==> config.mk <==
export PLATFORM = ihp-sg13g2
export DESIGN_NAME = sha_result_merge
export DESIGN_NICKNAME = d
export VERILOG_FILES = /design/src/rtl/sha_result_merge.sv
export SDC_FILE = /design/constraint.sdc
export NUM_CORES = 2
export LEC_CHECK = 0
export ABC_AREA = 1
export CORE_AREA = 18 18 611 614
export DETAILED_ROUTE_END_ITERATION = 8
export DIE_AREA = 0 0 629 632
export DONT_BUFFER_PORTS = 1
export GPL_TIMING_DRIVEN = 0
export RECOVER_POWER = 50
export SLEW_MARGIN = 30
export SYNTH_ARGS = -nofsm -noshare
export SYNTH_HDL_FRONTEND = slang
export SYNTH_SLANG_ARGS = --single-unit
==> constraint.sdc <==
create_clock -name clk -period 6.1 [get_ports clk]
set_input_delay 0 -clock clk [delete_from_list [all_inputs] [get_ports clk]]
set_output_delay 0 -clock clk [all_outputs]
set_load 0.01 [all_outputs]
==> src/rtl/sha_result_merge.sv <==
// Rebuilds one AXI-Stream packet from the SHA wrapper's descriptor, payload and digest streams.
// Output order is descriptor beat, payload beats, then one digest beat that carries tlast.
`ifndef PANIC_DESC_WIDTH
`define PANIC_DESC_WIDTH 128
`endif

module sha_result_merge #(
    parameter int SWITCH_DATA_WIDTH = 512,
    parameter int SWITCH_KEEP_WIDTH = SWITCH_DATA_WIDTH / 8,
    parameter int DIGEST_BYTES      = 64
) (
    input  logic                         clk,
    input  logic                         rst,
    input  logic [`PANIC_DESC_WIDTH-1:0] s_desc_tdata,
    input  logic                         s_desc_tvalid,
    output logic                         s_desc_tready,
    input  logic [SWITCH_DATA_WIDTH-1:0] s_data_tdata,
    input  logic [SWITCH_KEEP_WIDTH-1:0] s_data_tkeep,
    input  logic                         s_data_tlast,
    input  logic                         s_data_tvalid,
    output logic                         s_data_tready,
    input  logic [511:0]                 s_sha_tdata,
    input  logic                         s_sha_tvalid,
    output logic                         s_sha_tready,
    output logic [SWITCH_DATA_WIDTH-1:0] m_axis_tdata,
    output logic [SWITCH_KEEP_WIDTH-1:0] m_axis_tkeep,
    output logic                         m_axis_tlast,
    output logic                         m_axis_tvalid,
    input  logic                         m_axis_tready,
    output logic [31:0]                  pkt_count
);

    localparam logic [1:0] IDLE   = 2'd0;
    localparam logic [1:0] DATA   = 2'd1;
    localparam logic [1:0] DIGEST = 2'd2;

    function automatic logic [SWITCH_KEEP_WIDTH-1:0] low_ones(input int n);
        logic [SWITCH_KEEP_WIDTH-1:0] k;
        k = '0;
        for (int i = 0; i < SWITCH_KEEP_WIDTH; i++)
            if (i < n) k[i] = 1'b1;
        return k;
    endfunction

    localparam logic [SWITCH_KEEP_WIDTH-1:0] DIGEST_KEEP = low_ones(DIGEST_BYTES);

    logic [1:0] state;
    logic [1:0] state_nxt;
    logic       load_en;
    logic       desc_hs;
    logic       data_hs;
    logic       sha_hs;

    // The output register can take a new beat when empty or when its beat leaves this cycle.
    assign load_en = !m_axis_tvalid || m_axis_tready;
    assign desc_hs = s_desc_tvalid && s_desc_tready;
    assign data_hs = s_data_tvalid && s_data_tready;
    assign sha_hs  = s_sha_tvalid && s_sha_tready;

    // NOTE: every output of this block gets a default first so no path leaves one unassigned
    // and infers a latch.
    always_comb begin
        state_nxt     = state;
        s_desc_tready = 1'b0;
        s_data_tready = 1'b0;
        s_sha_tready  = 1'b0;
        case (state)
            IDLE: begin
                s_desc_tready = load_en && !rst;
                if (s_desc_tvalid && s_desc_tready) state_nxt = DATA;
            end
            DATA: begin
                s_data_tready = load_en && !rst;
                if (s_data_tvalid && s_data_tready && s_data_tlast) state_nxt = DIGEST;
            end
            DIGEST: begin
                s_sha_tready = load_en && !rst;
                if (s_sha_tvalid && s_sha_tready) state_nxt = IDLE;
            end
            default: state_nxt = IDLE;
        endcase
    end

    // NOTE: sequential state uses non-blocking assignments so every register samples
    // pre-edge values regardless of statement order.
    always_ff @(posedge clk or posedge rst) begin
        if (rst) state <= IDLE;
        else     state <= state_nxt;
    end

    // NOTE: the whole output beat is reset, not just tvalid, so a dropped beat leaves no stale data.
    always_ff @(posedge clk or posedge rst) begin
        if (rst) begin
            m_axis_tvalid <= 1'b0;
            m_axis_tdata  <= '0;
            m_axis_tkeep  <= '0;
            m_axis_tlast  <= 1'b0;
            pkt_count     <= '0;
        end else begin
            if (desc_hs) begin
                m_axis_tvalid <= 1'b1;
                m_axis_tdata  <= SWITCH_DATA_WIDTH'(s_desc_tdata);
                m_axis_tkeep  <= '1;
                m_axis_tlast  <= 1'b0;
            end else if (data_hs) begin
                m_axis_tvalid <= 1'b1;
                m_axis_tdata  <= s_data_tdata;
                m_axis_tkeep  <= s_data_tkeep;
                m_axis_tlast  <= 1'b0;
            end else if (sha_hs) begin
                m_axis_tvalid <= 1'b1;
                m_axis_tdata  <= SWITCH_DATA_WIDTH'(s_sha_tdata);
                m_axis_tkeep  <= DIGEST_KEEP;
                m_axis_tlast  <= 1'b1;
            end else if (m_axis_tready) begin
                m_axis_tvalid <= 1'b0;
            end
            if (m_axis_tvalid && m_axis_tready && m_axis_tlast)
                pkt_count <= pkt_count + 32'd1;
        end
    end

endmodule

==> qor.txt <==
tap cells: 0
commonest cells after routing, fill and taps aside: 1220 x dlygate4sd3_1, 774 x o21ai_1, 663 x inv_1
max_slew headroom: 0.640
synthesis-stage register bit count: 612
CTS tree: built
clock buffer depth: 3
vias in the first global route: 36300
Cell variety after synth: 29
initial antenna violation count: 163
max-fanout violation count: 1
Final Cell Area: 89900 sq um
violated checks: max-fanout violations
gp weighted congestion: 0.763
postcts setup bufs: 0
fin nets: 6820
max-slew violation count: 0
leading cell type in the layout, fill and taps excluded: dlygate4sd3_1
Cells after Synth: 3912
Final ANT Viol Nets: 0
clock insertion delay at the later pin of the skew report: 0.38 ns
Vias/cell: 7.39
Post-Layout Cell Count: 5685
Max VDD drop: 0.00375 V
measured slew at the worst slew-check pin: 0.903 ns
DR iter-0 viols: 5961
I/O Pins: 1836
Setup TNS: 0 ns
CP arrival: 4.58 ns
Clock transition at path regs: 0.03 ns
CP max-delay cell: dlygate4sd3_1
worst setup margin: 1.75 ns
Avg Cell Area, Syn: 16.0 sq um
Core ar.: 352000 sq um
IO buf count: 0
HP Class: primary input to flip-flop
Syn-to-layout area delta: 44.0%
GRT overflow: 0
clock sinks: 612
DP Area: 65000 sq um
Die Ht: 632 um
DRT Pass-1 Iters: 5
critical path data required time: 6.33 ns
delay-heaviest family, CP: buffers and inverters
leakage power: 17300 nW
num rows: 157
DP Cell Count: 4264
TritonCTS buffer count: 94
most frequent CP cell: buf_1
maximum clock rate: 230 MHz
Die X: 629 um
maximum number of pins on one net before global-route repair: 17
GRT Util Overall: 0.123
die area: 398000 sq um
WL/cell: 71.9 um
critical path peak fanout: 8
syn nets: 5135
final worst path period share: 0.713
Worst setup EP type: flip-flop
Final Hold Violating Endpoints: 0
Max Clock Skew: 0.0221 ns
clock root buffer: buf_16
cts repair resizes: 0
Initial Util: 0.178
post-DP HPWL: 337000 um
Synth warnings: 1
layout cell share with drive strength beyond 1: 0.132
crit path time final: 4.35 ns
Total Wirelength: 408000 um
Via Count: 42000
CTS H-tree depth: 4
Max-cap violations: 0
PwrDens: 217 nW/um^2
crit-path cells: inv_1 > buf_1 > buf_1 > buf_1 > buf_1 > buf_1 > o21ai_1 > buf_4 > nor2_2 > nand2_1 > buf_8 > buf_8 > buf_1 > buf_4 > buf_2 > buf_1 > o21ai_1 > dlygate4sd3_1 > nand2b_2 > o21ai_1
RSZ-0062 raised after global routing: no
largest family of logic cells by synthesized area: simple AND/OR/NAND/NOR gates
final setup violation count: 0
Post-Place Setup Slack: 0.971 ns
mux cell area share after synthesis: 0
compound-gate portion of the synthesized area: 0.166
CP startpoint kind: primary input
CP max stage delay: 0.50 ns
area share of and/or/nand/nor cells after synthesis: 0.213
Residual DRC: 0
Post-Syn Area: 62500 sq um
status: finished with violations
CP bufs+invs: 14
Setup CP Type: primary input to flip-flop
global-route wire length before repair: 489000 um
XOR/XNOR share of the synthesized area: 0.00465
Seq/Total Area, Yosys: 0.480
power breakdown:
part / switching (W) / total [W] / internal [W]
Combinational: 0.00289 / 0.00600 / 0.00310
Clock: 0.00139 / 0.00373 / 0.00232
Sequential: 0.00193 / 0.00980 / 0.00787
Total: 0.00621 / 0.0195 / 0.0133
stage by stage:
stage | hold slack (ns) | utilization | total power [W]
2_1_floorplan | 0.0738 | - | 0.0117
3_3_place_gp | 0.0833 | 0.178 | 0.0137
3_5_place_dp | 0.0851 | 0.185 | 0.0139
4_1_cts | -0.314 | 0.238 | 0.0187
5_1_grt | 0.00259 | 0.255 | 0.0201
6_report | 0.198 | 0.256 | 0.0195
worst paths after layout:
path                                 from           endpoint  slack, ns  cells after the start
setup / recovery                      rst  m_axis_tdata[504]       1.75                     20
hold / removal             s_sha_tdata[7]    m_axis_tdata[7]       0.20                      4
setup reg to reg            m_axis_tvalid  m_axis_tdata[504]       2.42                     15
hold reg to reg             pkt_count[31]      pkt_count[31]       0.33                      1
max in group asynchronous             rst  m_axis_tdata[394]       4.27                      6
min in group asynchronous             rst  m_axis_tdata[131]       0.64                      3
repair_timing:
item / 4_1_cts / 5_1_grt
hold buffers: 873 / 347
setup endpoints to repair: 0 / 0
endpoints found under the hold margin: 610 / 172
layout make-up:
type | instances | area [sq um]
inverter | 665 | 3630
sequential | 612 | 30000
buffer | 282 | 4840
multi-input combinational | 2353 | 24000
timing repair buffer | 1589 | 22600
clock buffer | 98 | 4420
antenna | 85 | 463
fill | 23100 | 262000
clock inverter | 1 | 5.44
synth_stat cells, drive strengths merged:
| master | instances | area (sq um) |
|---|---|---|
| nor2 | 146 | 1080 |
| xnor2 | 12 | 174 |
| nor3 | 3 | 34.5 |
| dfrbpq | 612 | 30000 |
| o21ai | 774 | 7020 |
| nand3 | 9 | 81.6 |
| nand2b | 897 | 10100 |
| nand2 | 27 | 203 |
| nand4 | 2 | 21.8 |
| inv | 665 | 3630 |
| a21oi | 138 | 1250 |
| nor2b | 13 | 132 |
| and3 | 3 | 38.1 |
| xor2 | 8 | 116 |
| buf | 282 | 4860 |
| a22oi | 192 | 2080 |
| nand3b | 128 | 1630 |
| and2 | 1 | 9.07 |
flip-flops by register name, summed over array words and instances, names as in the netlist:
register	flops
m_axis_tdata	512
m_axis_tkeep	64
pkt_count	32
state	2
m_axis_tlast	1
m_axis_tvalid	1
cell families after synthesis:
kind of cell | Yosys count
and+or+nand+nor | 1229
AOI/OAI and AO/OA | 1104
buffers and inverters | 947
DFF | 612
xor gates and xnor gates | 20
metal layers:
metal	up-vias	global-route usage	wire, um
Metal5	-	0.00572	9570
Metal1	16500	-	-
Metal4	592	0.0262	43500
Metal2	20600	0.265	176000
Metal3	4318	0.204	180000
worst min-delay path, delay by kind of cell:
family | cells | cell delay, ns
compound gates | 1 | 0.05
buf+inv | 1 | 0.37
simple gates | 2 | 0.12
No activity file was read; power rests on OpenSTA's default activity.
